[src/rtl/sha_pre_pipeline_scheduler_pkg.sv]
// ----------------------------------------------------------------------------
// sha_pre_pipeline_scheduler_pkg
//
// Purpose : Shared SHA types for the pre-pipeline scheduler.
//           - HashState     : eight 32-bit midstate words
//           - sched_state_t : scheduler FSM states
//           - nonce_t       : 33-bit nonce so the sweep can step past
//                             2^32-1 without wrapping back to low nonces
// Ports   : none (package)
// ----------------------------------------------------------------------------
package sha_pre_pipeline_scheduler_pkg;

   typedef logic [7:0][31:0] HashState;

   typedef enum logic [1:0] {
      IDLE  = 2'd0,
      ISSUE = 2'd1,
      DRAIN = 2'd2
   } sched_state_t;

   localparam int unsigned NONCE_W = 33;

   typedef logic [NONCE_W-1:0] nonce_t;

   // The slice is exhausted once the next nonce would reach the exclusive bound.
   function automatic logic slice_exhausted(input nonce_t next_nonce, input nonce_t limit);
      return (next_nonce >= limit);
   endfunction

endpackage

[src/rtl/sha_pre_pipeline_scheduler.sv]
// ----------------------------------------------------------------------------
// sha_pre_pipeline_scheduler
//
// Purpose : Sequences one SHA pre-pipeline processor through a nonce sweep.
//           A work item (midstate + w1..w3) is accepted in IDLE, then one
//           newblock+valid cycle and one valid per nonce are issued until the
//           processor's nonce slice is exhausted. The scheduler then waits for
//           the pipeline to drain and pulses sweep_done.
//
// Optional feature : define SHA_SCHED_ABORT_EN to let 'abort' cancel a sweep
//                    in ISSUE (the drain and sweep_done still follow). When the
//                    macro is undefined the abort port is present but ignored.
//
// Ports :
//   clk, rst             clock, synchronous active-high reset
//   work_valid/ready     work item handshake (ready = IDLE and not in reset)
//   work_hashstate       midstate for the sweep
//   work_w1/w2/w3        block-2 words 0..2
//   hold                 suppress issue this cycle (ISSUE only)
//   abort                cancel current sweep (SHA_SCHED_ABORT_EN only)
//   core_valid           one nonce issued to the pre-pipeline
//   core_newblock        first issue of a work item
//   core_hashstate       registered midstate, stable for the whole sweep
//   core_w1/w2/w3        registered block-2 words, stable for the whole sweep
//   busy                 scheduler is working on an item
//   cur_nonce            nonce of the most recent issue
//   sweep_done           one-cycle pulse once the sweep has fully drained
// ----------------------------------------------------------------------------
module sha_pre_pipeline_scheduler
   import sha_pre_pipeline_scheduler_pkg::*;
#(
   parameter int unsigned  PROCESSORINDEX = 0,
   parameter int unsigned  NUMPROCESSORS  = 1,
   parameter logic [32:0]  NONCE_LIMIT    = 33'h1_0000_0000,
   parameter int unsigned  PIPE_LATENCY   = 15
) (
   input  logic        clk,
   input  logic        rst,
   input  logic        work_valid,
   output logic        work_ready,
   input  HashState    work_hashstate,
   input  logic [31:0] work_w1,
   input  logic [31:0] work_w2,
   input  logic [31:0] work_w3,
   input  logic        hold,
   input  logic        abort,
   output logic        core_valid,
   output logic        core_newblock,
   output HashState    core_hashstate,
   output logic [31:0] core_w1,
   output logic [31:0] core_w2,
   output logic [31:0] core_w3,
   output logic        busy,
   output logic [31:0] cur_nonce,
   output logic        sweep_done
);

   localparam int unsigned DRAIN_W = $clog2(PIPE_LATENCY + 1);

   localparam nonce_t             FIRST_NONCE = nonce_t'(PROCESSORINDEX);
   localparam nonce_t             STRIDE      = nonce_t'(NUMPROCESSORS);
   // Counting down to zero inclusive gives exactly PIPE_LATENCY drain cycles.
   localparam logic [DRAIN_W-1:0] DRAIN_LOAD  = DRAIN_W'(PIPE_LATENCY - 1);

   sched_state_t       state_q;
   nonce_t             nonce_q;
   nonce_t             nonce_d;
   logic               first_pend_q;
   logic [DRAIN_W-1:0] drain_q;
   logic               core_valid_q;
   logic               core_newblock_q;
   HashState           hashstate_q;
   logic [31:0]        w1_q;
   logic [31:0]        w2_q;
   logic [31:0]        w3_q;
   logic               busy_q;
   logic [31:0]        cur_nonce_q;
   logic               sweep_done_q;
   logic               abort_req;

`ifdef SHA_SCHED_ABORT_EN
   assign abort_req = abort;
`else
   logic unused_abort;
   assign abort_req    = 1'b0;
   assign unused_abort = abort;
`endif

   // 33-bit add: stepping past 2^32-1 lands above NONCE_LIMIT instead of wrapping.
   assign nonce_d    = nonce_q + STRIDE;
   assign work_ready = (state_q == IDLE) & ~rst;

   always_ff @(posedge clk) begin
      if (rst) begin
         state_q         <= IDLE;
         nonce_q         <= '0;
         first_pend_q    <= 1'b0;
         drain_q         <= '0;
         core_valid_q    <= 1'b0;
         core_newblock_q <= 1'b0;
         hashstate_q     <= '0;
         w1_q            <= '0;
         w2_q            <= '0;
         w3_q            <= '0;
         busy_q          <= 1'b0;
         cur_nonce_q     <= '0;
         sweep_done_q    <= 1'b0;
      end else begin
         core_valid_q    <= 1'b0;
         core_newblock_q <= 1'b0;
         sweep_done_q    <= 1'b0;
         // busy is registered from the state, so it trails the state by one
         // cycle and still covers the sweep_done cycle.
         busy_q          <= (state_q != IDLE);

         case (state_q)
            IDLE: begin
               if (work_valid && work_ready) begin
                  hashstate_q  <= work_hashstate;
                  w1_q         <= work_w1;
                  w2_q         <= work_w2;
                  w3_q         <= work_w3;
                  nonce_q      <= FIRST_NONCE;
                  first_pend_q <= 1'b1;
                  // An empty slice skips straight to the drain so the
                  // consumer still sees sweep_done.
                  if (slice_exhausted(FIRST_NONCE, NONCE_LIMIT)) begin
                     state_q <= DRAIN;
                     drain_q <= DRAIN_LOAD;
                  end else begin
                     state_q <= ISSUE;
                  end
               end
            end

            ISSUE: begin
               if (abort_req) begin
                  state_q <= DRAIN;
                  drain_q <= DRAIN_LOAD;
               end else if (!hold) begin
                  core_valid_q    <= 1'b1;
                  core_newblock_q <= first_pend_q;
                  cur_nonce_q     <= nonce_q[31:0];
                  first_pend_q    <= 1'b0;
                  nonce_q         <= nonce_d;
                  if (slice_exhausted(nonce_d, NONCE_LIMIT)) begin
                     state_q <= DRAIN;
                     drain_q <= DRAIN_LOAD;
                  end
               end
            end

            DRAIN: begin
               if (drain_q == '0) begin
                  sweep_done_q <= 1'b1;
                  state_q      <= IDLE;
               end else begin
                  drain_q <= drain_q - DRAIN_W'(1);
               end
            end

            default: state_q <= IDLE;
         endcase
      end
   end

   assign core_valid     = core_valid_q;
   assign core_newblock  = core_newblock_q;
   assign core_hashstate = hashstate_q;
   assign core_w1        = w1_q;
   assign core_w2        = w2_q;
   assign core_w3        = w3_q;
   assign busy           = busy_q;
   assign cur_nonce      = cur_nonce_q;
   assign sweep_done     = sweep_done_q;

endmodule

[config.mk]
export PLATFORM = ihp-sg13g2
export DESIGN_NAME = sha_pre_pipeline_scheduler
export DESIGN_NICKNAME = d
export VERILOG_FILES = /design/src/rtl/sha_pre_pipeline_scheduler_pkg.sv /design/src/rtl/sha_pre_pipeline_scheduler.sv
export SDC_FILE = /design/constraint.sdc
export NUM_CORES = 1
export LEC_CHECK = 0
export BUFFER_PORTS_ARGS = -buffer_cell sg13g2_buf_2
export CORE_ASPECT_RATIO = 0.75
export CORE_MARGIN = 22
export CORE_UTILIZATION = 56
export CTS_BUF_LIST = sg13g2_buf_8
export DETAILED_ROUTE_END_ITERATION = 12
export PLACE_DENSITY = 0.9
export SLEW_MARGIN = 5
export SYNTH_ARGS = -nofsm -noshare
export SYNTH_HDL_FRONTEND = slang
export SYNTH_SLANG_ARGS = --single-unit
[constraint.sdc]
create_clock -name clk -period 2.84 [get_ports clk]
set_input_delay 0.142 -clock clk [delete_from_list [all_inputs] [get_ports clk]]
set_output_delay 0.142 -clock clk [all_outputs]
set_load 0.03 [all_outputs]
==> impl_metrics.env, run 1 <==
export IMPL_crit_buf_inv=10
export IMPL_hold_class="in2reg"
export IMPL_grt_overflow=0
export IMPL_slowest_delay_ns=0.37
export IMPL_clockBufferDepth=3
export IMPL_viasPerCell=6.61
export IMPL_drive_gt1_share_pct=23.2
export IMPL_holdWs_ns=0.0308
export IMPL_grt_use_total_pct=20.7
export IMPL_use_metal2_pct=52.2
export IMPL_yosysSeqAreaShare_pct=61.4
export IMPL_use_metal3_pct=27.8
export IMPL_drv_cap=0
export IMPL_drt_iter0_drc=3193
export IMPL_setup_violations=0
export IMPL_drc=0
export IMPL_dieWidth_um=329
export IMPL_diodes=0
export IMPL_core_rowCount=56
export IMPL_ys_types=32
export IMPL_drtAntennaViolNets=0
export IMPL_pin_count=746
export IMPL_place_worst_setup_slack_ns=0.881
export IMPL_drv_fanout=0
export IMPL_cp_cell_sequence="dlygate4sd3_1, buf_2, buf_1, buf_2, buf_1, buf_1, buf_1, buf_1, buf_1, buf_1, nand2b_1, o21ai_1"
export IMPL_fin_area_um2=51100
export IMPL_root_buffer="buf_8"
export IMPL_synthTopCellsByCount="436 x nand2_1, 428 x dfrbpq_1, 366 x o21ai_1"
export IMPL_cts_tree="done"
export IMPL_cts_htree_levels=3
export IMPL_p_leak_nw=1100
export IMPL_cp_data_arrival_time_ns=2.50
export IMPL_routed_wl_um=144000
export IMPL_rsz0062_at_grt="false"
export IMPL_yosys_top_cells_area="dfrbpq_1 61%, o21ai_1 9.7%, nand2b_1 9.6%, nand2_1 9.3%, buf_2 2.2%"
export IMPL_die_area_um2=84900
export IMPL_nets=3917
export IMPL_critPathLaunchType="primary input"
export IMPL_hold_path_depth=3
export IMPL_ff_latch_area_um2=21000
export IMPL_hold_path_startpoint="work_hashstate[199]"
export IMPL_busiest_layer="Metal2"
export IMPL_place_area_um2=44200
export IMPL_rrSetupSlack_ns=0.78
export IMPL_max_slew_margin_pct=82.4
export IMPL_hold_path_end="core_hashstate[199]"
export IMPL_yosysTopAreaCell="dfrbpq_1"
export IMPL_finalCritPeriodShare_pct=81.9
export IMPL_worst_pin_slew_ns=0.441
export IMPL_ys_flop_type="dfrbpq_1"
export IMPL_ys_ff_latch=428
export IMPL_yosysMostFrequentCell="nand2_1"
export IMPL_nWellTaps=0
export IMPL_cts_sinks=428
export IMPL_rr_worst_depth=8
export IMPL_crit_required_ns=3.02
export IMPL_syn_area_um2=34200
export IMPL_fin_tns_setup_ns=0
export IMPL_worstSetupPathType="in2reg"
export IMPL_dp_hpwl_um=83200
export IMPL_grt_max_degree=9
export IMPL_clk_pin_slew_worst_paths_ns=0.04
export IMPL_cts_buffers=63
export IMPL_antenna_found_initial=0
export IMPL_wire_per_inst_um=40.4
export IMPL_crit_top_cell="buf_1"
export IMPL_r2r_start="state_q[0]"
export IMPL_start_util_pct=56.6
export IMPL_p_per_area_nw_per_um2=274
export IMPL_dr_pass1_iters=5
export IMPL_path_delay_family="buffers and inverters"
export IMPL_yosysWarnings=1
export IMPL_crit_path_end_kind="flip-flop"
export IMPL_clk_insertion_delay_late_ns=0.31
export IMPL_port_buffers=744
export IMPL_post_cts_resized=0
export IMPL_grt_use_metal4_pct=5.69
export IMPL_fillCellCount=1711
export IMPL_vias=23500
export IMPL_worst_slack_ns=0.513
export IMPL_synth_cells=1952
export IMPL_core_area_um2=60400
export IMPL_finalMaxSlewViolations=0
export IMPL_crit_fanout=8
export IMPL_slowest_stage="dlygate4sd3_1"
export IMPL_finalHoldViolations=0
export IMPL_multi_input_area_um2=11800
export IMPL_r2r_end="core_w2[8]"
export IMPL_yosysTopAreaCellShare_pct=61.4
export IMPL_max_freq_mhz=430
export IMPL_die_h_um=258
export IMPL_grt_pass1_vias=21500
export IMPL_status="completed"
export IMPL_max_vdd_ir_drop_uv=7130
export IMPL_syn_avg_cell_area_um2=17.5
export IMPL_gp_congestion=0.657
export IMPL_clock_skew_ns=0.0104
export IMPL_fin_crit_ns=2.33
export IMPL_p_total_mw=14.0
export IMPL_area_delta_synth_final_pct=49.5
export IMPL_grt_pass1_wl_um=193000
## cell type report
type	count	area share, %
tie	428	6.08
clock buffer	66	3.05
multi-input combinational	1350	23.0
inverter	14	0.149
timing repair buffer	1275	26.6
sequential	428	41.0
clock inverter	1	0.0107
## logic make-up after synthesis
family | Yosys count | share of synthesized area [%]
simple gates | 900 | 22.0
other cells | 1 | 0.0212
flops | 428 | 61.4
xor+xnor | 12 | 0.510
mux | 6 | 0.319
buf+inv | 173 | 4.21
compound gates | 432 | 11.6
## state kept, by name (all words and copies together) (netlist names)
signal / flops
core_w3: 32
core_newblock: 1
first_pend_q: 1
core_w2: 32
nonce_q: 33
core_valid: 1
core_hashstate: 256
sweep_done: 1
state_q: 2
drain_q: 4
busy: 1
core_w1: 32
cur_nonce: 32
## metrics by stage
stage | std cells | util, %
after CTS | 3557 | 84.5
final | 3562 | 84.6
after floorplan | 2379 | -
after global routing | 3562 | 84.6
after global placement | 3167 | 73.2
after detailed placement | 3167 | 73.2
## timing repair
action / CTS / global route
setup buffers: 0 / 0
hold endpoints to repair: 323 / 5
hold buffers: 323 / 5
setup endpoints to repair: 0 / 0
## worst reg2reg max path: stages (launching register included)
cell,delay [ns]
dfrbpq_1,0.23
nor3_1,0.22
and2_1,0.32
buf_1,0.23
buf_2,0.18
buf_1,0.21
buf_1,0.26
nand2_1,0.15
o21ai_1,0.10
## per-layer routing
metal	vias up	part of all wire [%]	wire, um
Metal5	-	0.85	1230
Metal3	2673	38	54700
Metal2	11200	44	63100
Metal4	109	17	25000
Metal1	9506	-	-
## cell usage in the layout, fill, tap and decap left out, types with 6 or more instances in the layout
| master | Yosys | layout |
|---|---|---|
| a21oi_1 | 57 | 57 |
| and2_1 | 6 | 6 |
| buf_1 | 69 | 194 |
| buf_2 | 82 | 752 |
| buf_8 | 0 | 67 |
| dfrbpq_1 | 428 | 428 |
| dlygate4sd3_1 | 0 | 328 |
| inv_1 | 14 | 15 |
| mux2_1 | 6 | 6 |
| nand2_1 | 436 | 436 |
| nand2b_1 | 361 | 361 |
| nand3_1 | 7 | 7 |
| nand4_1 | 17 | 17 |
| nor2_1 | 27 | 27 |
| nor3_1 | 10 | 10 |
| nor4_2 | 6 | 6 |
| o21ai_1 | 366 | 366 |
| or3_1 | 6 | 6 |
| tiehi | 1 | 428 |
| xnor2_1 | 9 | 9 |
## how the worst max path moves through the flow
| stage | depth (start not counted) | start | slack (ns) | end |
|---|---|---|---|---|
| finish | 12 | rst | 0.51 | core_w1[17] |
| global route | 12 | rst | 0.48 | core_w3[18] |
| CTS | 12 | rst | 0.79 | core_w1[13] |
| detailed placement | 11 | rst | 0.88 | core_w3[21] |
| global placement | 11 | rst | 0.96 | core_w1[17] |
| floorplan | 9 | state_q[1] | 1.39 | core_hashstate[120] |
## power by group
part           internal, mW  switching (mW)  total (mW)
Clock                  1.72            1.70        3.42
Combinational         0.748            1.09        1.84
Sequential             8.56           0.183        8.75
Total                  11.0            2.98        14.0
No activity file was read; power rests on OpenSTA's default activity.
==> inputs of run 2 (changes only) <==
--- a/config.mk
+++ b/config.mk
@@ -5,13 +5,14 @@
 export SDC_FILE = /design/constraint.sdc
 export NUM_CORES = 1
 export LEC_CHECK = 0
+export ABC_AREA = 1
 export BUFFER_PORTS_ARGS = -buffer_cell sg13g2_buf_2
 export CORE_ASPECT_RATIO = 0.75
 export CORE_MARGIN = 22
-export CORE_UTILIZATION = 56
+export CORE_UTILIZATION = 46
 export CTS_BUF_LIST = sg13g2_buf_8
 export DETAILED_ROUTE_END_ITERATION = 12
-export PLACE_DENSITY = 0.9
+export PLACE_DENSITY = 0.8
 export SLEW_MARGIN = 5
 export SYNTH_ARGS = -nofsm -noshare
 export SYNTH_HDL_FRONTEND = slang
==> constraint.sdc (replaced) <==
create_clock -name clk -period 2 [get_ports clk]
set_input_delay 0.1 -clock clk [delete_from_list [all_inputs] [get_ports clk]]
set_output_delay 0.1 -clock clk [all_outputs]
set_load 0.03 [all_outputs]
==> run 2 against run 1 <==
Against the previous run: synthesized cell count is 3.9% lower; clock-buffer cell count is 1 lower; register-to-register slack lost 0.75 ns; via count down 15%; combinational power up 46%; critical path depth rose by 2; worst hold slack gained 0.063 ns; final cell count increased by 0.34%; sequential share of layout area up 1.0 points; clock power up 34%; utilization decreased by 12 points; largest cell class unchanged.
==> impl_metrics.env, run 2 <==
export IMPL_dieWidth_um=347
export IMPL_cp_data_arrival_time_ns=2.16
export IMPL_max_slew_margin_pct=89.8
export IMPL_clk_pin_slew_worst_paths_ns=0.04
export IMPL_drtAntennaViolNets=0
export IMPL_fin_crit_ns=1.97
export IMPL_viasPerCell=5.58
export IMPL_grt_use_metal4_pct=2.40
export IMPL_finalHoldViolations=0
export IMPL_root_buffer="buf_8"
export IMPL_wire_per_inst_um=32.2
export IMPL_crit_path_end_kind="flip-flop"
export IMPL_use_metal3_pct=21.7
export IMPL_slowest_stage="dfrbpq_1"
export IMPL_dp_hpwl_um=76200
export IMPL_yosysTopAreaCell="dfrbpq_1"
export IMPL_finalMaxSlewViolations=0
export IMPL_ys_flop_type="dfrbpq_1"
export IMPL_post_route_util_pct=72.6
export IMPL_cp_cell_sequence="nand2_2, nor3_2, nand3_1, nor3_2, nand4_1, buf_1, nor3_2, nand4_1, nand2_1, nand2_1, nand2_2, buf_1, nand3_1, a21oi_1"
export IMPL_cts_sinks=428
export IMPL_yosysSeqAreaShare_pct=66.0
export IMPL_diodes=0
export IMPL_final_common_cell="buf_2"
export IMPL_place_inst=3116
export IMPL_nets=3930
export IMPL_ys_ff_latch=428
export IMPL_nWellTaps=0
export IMPL_p_total_mw=19.8
export IMPL_crit_cells=14
export IMPL_grt_overflow=0
export IMPL_p_leak_nw=1650
export IMPL_hold_path_depth=5
export IMPL_gp_congestion=0.668
export IMPL_die_area_um2=94300
export IMPL_synthTopCellsByCount="428 x dfrbpq_1, 406 x inv_1, 391 x nand2_1, 391 x o21ai_1, 95 x buf_1"
export IMPL_crit_fanout=5
export IMPL_use_metal2_pct=39.4
export IMPL_yosysTopAreaCellShare_pct=66.0
export IMPL_hold_class="in2reg"
export IMPL_yosysWarnings=1
export IMPL_crit_required_ns=2.19
export IMPL_cts_tree="done"
export IMPL_rsz0062_at_grt="true"
export IMPL_clockBufferDepth=3
export IMPL_largest_register_ffs=256
export IMPL_setup_violations=0
export IMPL_yosysMostFrequentCell="dfrbpq_1"
export IMPL_cts_htree_levels=3
export IMPL_syn_area_um2=31800
export IMPL_final_cells=3574
export IMPL_routed_wl_um=115000
export IMPL_critPathLaunchType="flip-flop"
export IMPL_crit_top_cell="nor3_2"
export IMPL_path_delay_family="simple AND/OR/NAND/NOR gates"
export IMPL_fillCellCount=2624
export IMPL_grt_pass1_vias=19400
export IMPL_synth_cells=1875
export IMPL_area_delta_synth_final_pct=57.0
export IMPL_p_per_area_nw_per_um2=398
export IMPL_core_area_um2=68700
export IMPL_die_h_um=272
export IMPL_drive_gt1_share_pct=24.2
export IMPL_busiest_layer="Metal2"
export IMPL_core_rowCount=60
export IMPL_antenna_found_initial=0
export IMPL_grt_max_degree=9
export IMPL_drt_iter0_drc=1736
export IMPL_clk_insertion_delay_late_ns=0.32
export IMPL_yosys_top_cells_area="dfrbpq_1 66%, o21ai_1 11%, nand2_1 8.9%, inv_1 7.0%, buf_1 2.2%"
export IMPL_worst_pin_slew_ns=0.255
export IMPL_cts_buffers=63
export IMPL_layout_common_cells="754 x buf_2, 428 x tiehi, 423 x dfrbpq_1"
export IMPL_slowest_delay_ns=0.21
export IMPL_crit_buf_inv=2
export IMPL_grt_use_total_pct=15.3
export IMPL_pin_count=746
export IMPL_drv_fanout=0
export IMPL_grt_pass1_wl_um=162000
export IMPL_syn_avg_cell_area_um2=16.9
export IMPL_finalCritPeriodShare_pct=98.4
export IMPL_max_vdd_ir_drop_uv=9420
export IMPL_max_freq_mhz=508
export IMPL_rr_worst_depth=14
export IMPL_port_buffers=744
export IMPL_drc=0
export IMPL_dr_pass1_iters=5
export IMPL_worstSetupPathType="reg2reg"
export IMPL_vias=20000
export IMPL_clock_skew_ns=0.0167
export IMPL_status="completed"
export IMPL_ys_types=23
export IMPL_start_util_pct=46.2
export IMPL_drv_cap=0
[run 2: changes by cell type in the layout (fill, tap and decap cells not counted), moves of 14 or more]
cell,before,now
inv_1,15,404
nand2b_1,361,0
nand2_1,436,388
dlygate4sd3_1,328,353
o21ai_1,366,391
nand4_1,17,3
[run 2: cells by family (layout without fill, tap and decap cells)]
| logic type | after synthesis | count (layout) | synth area share [%] |
|---|---|---|---|
| DFF | 428 | 428 | 66.0 |
| other | 1 | 428 | 0.0229 |
| AOI/OAI and AO/OA | 444 | 444 | 12.7 |
| buffers and inverters | 506 | 1778 | 9.26 |
| and+or+nand+nor | 496 | 496 | 11.9 |
[run 2: power breakdown]
part           total (mW)  switching (mW)  internal, mW
Combinational        2.68            1.62          1.06
Sequential           12.6           0.257          12.3
Clock                4.57            2.17          2.40
Total                19.8            4.04          15.8
[run 2: worst register-to-register path, delay by kind of cell, from the launching register on]
kind / cells / stage delay [ns]
and+or+nand+nor: 11 / 1.32
buffers and inverters: 2 / 0.22
DFF: 1 / 0.21
AOI/OAI and AO/OA: 1 / 0.07
[run 2: per-stage QoR]
step           cell area [um^2]  setup WS [ns]  hold slack, ns  TNS (ns)
2_1_floorplan             34900          0.341           0.211         0
3_3_place_gp              42100          0.165           0.274         0
3_5_place_dp              42100          0.127           0.274         0
4_1_cts                   49500          0.115          0.0572         0
5_1_grt                   49800         -0.130           0.110    -0.986
6_report                  49800         0.0329          0.0937         0
[run 2: cell type report]
class	instances	area (um^2)	share of cell area (%)
flip-flops and latches	428	21000	42.1
clock buffers	65	1530	3.08
clock inverters	1	10.9	0.0218
multi-input cells	940	7920	15.9
tie cells	428	3110	6.23
inverters	410	2250	4.52
repair buffers	1302	14000	28.2
[run 2: worst paths after layout]
kind	startpoint	to	slack, ns
setup / recovery	nonce_q[5]	drain_q[1]	0.03
hold / removal	hold	state_q[0]	0.09
setup reg to reg	nonce_q[5]	drain_q[1]	0.03
hold reg to reg	first_pend_q	core_newblock	0.28
[run 2: metal layers]
metal	wire length [um]	share of wire (%)
Metal5	252	0.22
Metal2	58100	50
Metal3	45700	40
Metal4	11100	9.7
[run 2: timing repair]
action	4_1_cts	5_1_grt
resized for setup	0	26
hold endpoints to repair	353	0
hold buffers	353	0
setup endpoints to repair	0	13
setup buffers	0	39
==> inputs of run 3 (changes only) <==
--- a/config.mk
+++ b/config.mk
@@ -9,10 +9,10 @@
 export BUFFER_PORTS_ARGS = -buffer_cell sg13g2_buf_2
 export CORE_ASPECT_RATIO = 0.75
 export CORE_MARGIN = 22
-export CORE_UTILIZATION = 46
+export CORE_UTILIZATION = 55
 export CTS_BUF_LIST = sg13g2_buf_8
 export DETAILED_ROUTE_END_ITERATION = 12
-export PLACE_DENSITY = 0.8
+export PLACE_DENSITY_LB_ADDON = 0.08
 export SLEW_MARGIN = 5
 export SYNTH_ARGS = -nofsm -noshare
 export SYNTH_HDL_FRONTEND = slang
==> constraint.sdc (replaced) <==
create_clock -name clk -period 2.3 [get_ports clk]
set_input_delay 0.115 -clock clk [delete_from_list [all_inputs] [get_ports clk]]
set_output_delay 0.115 -clock clk [all_outputs]
set_load 0.05 [all_outputs]
==> run 3 against run 2 <==
Against the previous run: non-clock buffer count is 47 lower; final cell count decreased by 1.3%; clock power shrank 10%; power fell by 10%; sequential power decreased by 13%; routed wire length increased by 10%; first-iteration DRC count up 32%; clock skew decreased by 0.0011 ns; register-to-register slack improved by 0.13 ns; critical path type is now in2reg; critical endpoint is now core_hashstate[148].
==> impl_metrics.env, run 3 (synthesis gave the netlist of run 2 again) <==
export IMPL_cts_htree_levels=3
export IMPL_max_vdd_ir_drop_uv=12700
export IMPL_clk_insertion_delay_late_ns=0.32
export IMPL_cts_tree="done"
export IMPL_post_cts_resized=0
export IMPL_slowest_delay_ns=0.36
export IMPL_gp_congestion=0.667
export IMPL_rsz0062_at_grt="false"
export IMPL_busiest_layer="Metal2"
export IMPL_worstSetupPathType="in2reg"
export IMPL_start_util_pct=56.2
export IMPL_crit_fanout=8
export IMPL_drv_fanout=0
export IMPL_clk_pin_slew_worst_paths_ns=0.04
export IMPL_wire_per_inst_um=36.0
export IMPL_use_metal2_pct=48.5
export IMPL_cts_sinks=428
export IMPL_finalMaxSlewViolations=0
export IMPL_drt_iter0_drc=2289
export IMPL_crit_buf_inv=9
export IMPL_layout_common_cells="753 x buf_2, 428 x dfrbpq_1, 428 x tiehi"
export IMPL_place_area_um2=42100
export IMPL_viasPerCell=5.94
export IMPL_fin_tns_setup_ns=0
export IMPL_p_per_area_nw_per_um2=360
export IMPL_crit_path_end_kind="flip-flop"
export IMPL_p_leak_nw=938
export IMPL_dieWidth_um=321
export IMPL_grt_max_degree=9
export IMPL_hold_class="in2reg"
export IMPL_drv_cap=0
export IMPL_setup_violations=0
export IMPL_slowest_stage="dlygate4sd3_1"
export IMPL_grt_overflow=0
export IMPL_cp_data_arrival_time_ns=2.40
export IMPL_fin_area_um2=49400
export IMPL_finalCritPeriodShare_pct=97.2
export IMPL_grt_pass1_wl_um=173000
export IMPL_core_rowCount=54
export IMPL_clockBufferDepth=3
export IMPL_fin_crit_ns=2.23
export IMPL_antenna_found_initial=2
export IMPL_cts_buffers=63
export IMPL_use_metal3_pct=26.5
export IMPL_critPathLaunchType="primary input"
export IMPL_drive_gt1_share_pct=24.0
export IMPL_status="completed"
export IMPL_core_area_um2=56500
export IMPL_largest_register_ffs=256
export IMPL_area_delta_synth_final_pct=55.7
export IMPL_max_freq_mhz=447
export IMPL_nWellTaps=0
export IMPL_drc=0
export IMPL_root_buffer="buf_8"
export IMPL_die_h_um=252
export IMPL_place_inst=3109
export IMPL_routed_wl_um=127000
export IMPL_final_common_cell="buf_2"
export IMPL_grt_use_metal4_pct=4.18
export IMPL_grt_use_total_pct=19.1
export IMPL_nets=3883
export IMPL_crit_required_ns=2.47
export IMPL_cp_cell_sequence="dlygate4sd3_1, buf_2, inv_4, nand3_1, buf_1, buf_1, buf_1, buf_1, buf_1, buf_1, o21ai_1"
export IMPL_dr_pass1_iters=5
export IMPL_path_delay_family="buffers and inverters"
export IMPL_drtAntennaViolNets=0
export IMPL_grt_pass1_vias=19900
export IMPL_port_buffers=744
export IMPL_crit_top_cell="buf_1"
export IMPL_finalHoldViolations=0
export IMPL_die_area_um2=81000
export IMPL_clock_skew_ns=0.0156
export IMPL_max_slew_margin_pct=86.6
export IMPL_worst_pin_slew_ns=0.336
export IMPL_pin_count=746
export IMPL_p_total_mw=17.8
export IMPL_vias=21000
export IMPL_dp_hpwl_um=79100
export IMPL_final_cells=3528
==> run 3: final cells by class <==
class                   instances  area (um^2)
diodes                          1         5.44
clock buffers                  65         1530
clock inverters                 1         10.9
fillers                      1593         7100
inverters                     410         2240
multi-input cells             940         7840
flip-flops and latches        428        21000
tie cells                     428         3110
repair buffers               1255        13700
==> run 3: repair_timing <==
action                                 CTS  global route
endpoints found under the hold margin  352             2
hold buffers                           349             2
setup endpoints to repair                0             1
setup buffers                            0             1
==> run 3: routing by layer <==
| layer | routed length, um | vias to the layer above |
|---|---|---|
| Metal1 | - | 8982 |
| Metal2 | 60900 | 10100 |
| Metal3 | 48800 | 1835 |
| Metal4 | 16700 | 68 |
| Metal5 | 569 | - |
==> run 3: power by group <==
part           switching, mW  internal (mW)  total [mW]
sequential             0.241           10.7        10.9
combinational           1.84          0.928        2.76
clock                   2.02           2.09        4.11
==> run 3: worst register-to-register path, stage delays in order, from the launching register on <==
cell	delay, ns
dfrbpq_1	0.23
nor2_2	0.06
nand3_1	0.08
buf_1	0.26
buf_1	0.23
buf_1	0.23
buf_1	0.25
buf_1	0.22
buf_1	0.27
o21ai_1	0.18
==> run 3: final timing paths <==
check | startpoint | end | slack [ns] | cells past startpoint
min reg2reg | core_hashstate[74] | core_hashstate[74] | 0.29 | 2
max reg2reg | state_q[0] | core_hashstate[148] | 0.16 | 9
max | rst | core_hashstate[148] | 0.07 | 11
min | work_w3[13] | core_w3[13] | 0.06 | 3
==> run 3: through the flow <==
stage               util (%)  hold slack, ns  worst slack [ns]
floorplan                  -           0.226             0.641
global placement        74.5           0.276             0.313
detailed placement      74.5           0.280             0.249
CTS                     87.4         0.00320             0.234
global route            87.4         0.00969           0.00907
finish                  87.4          0.0567            0.0650
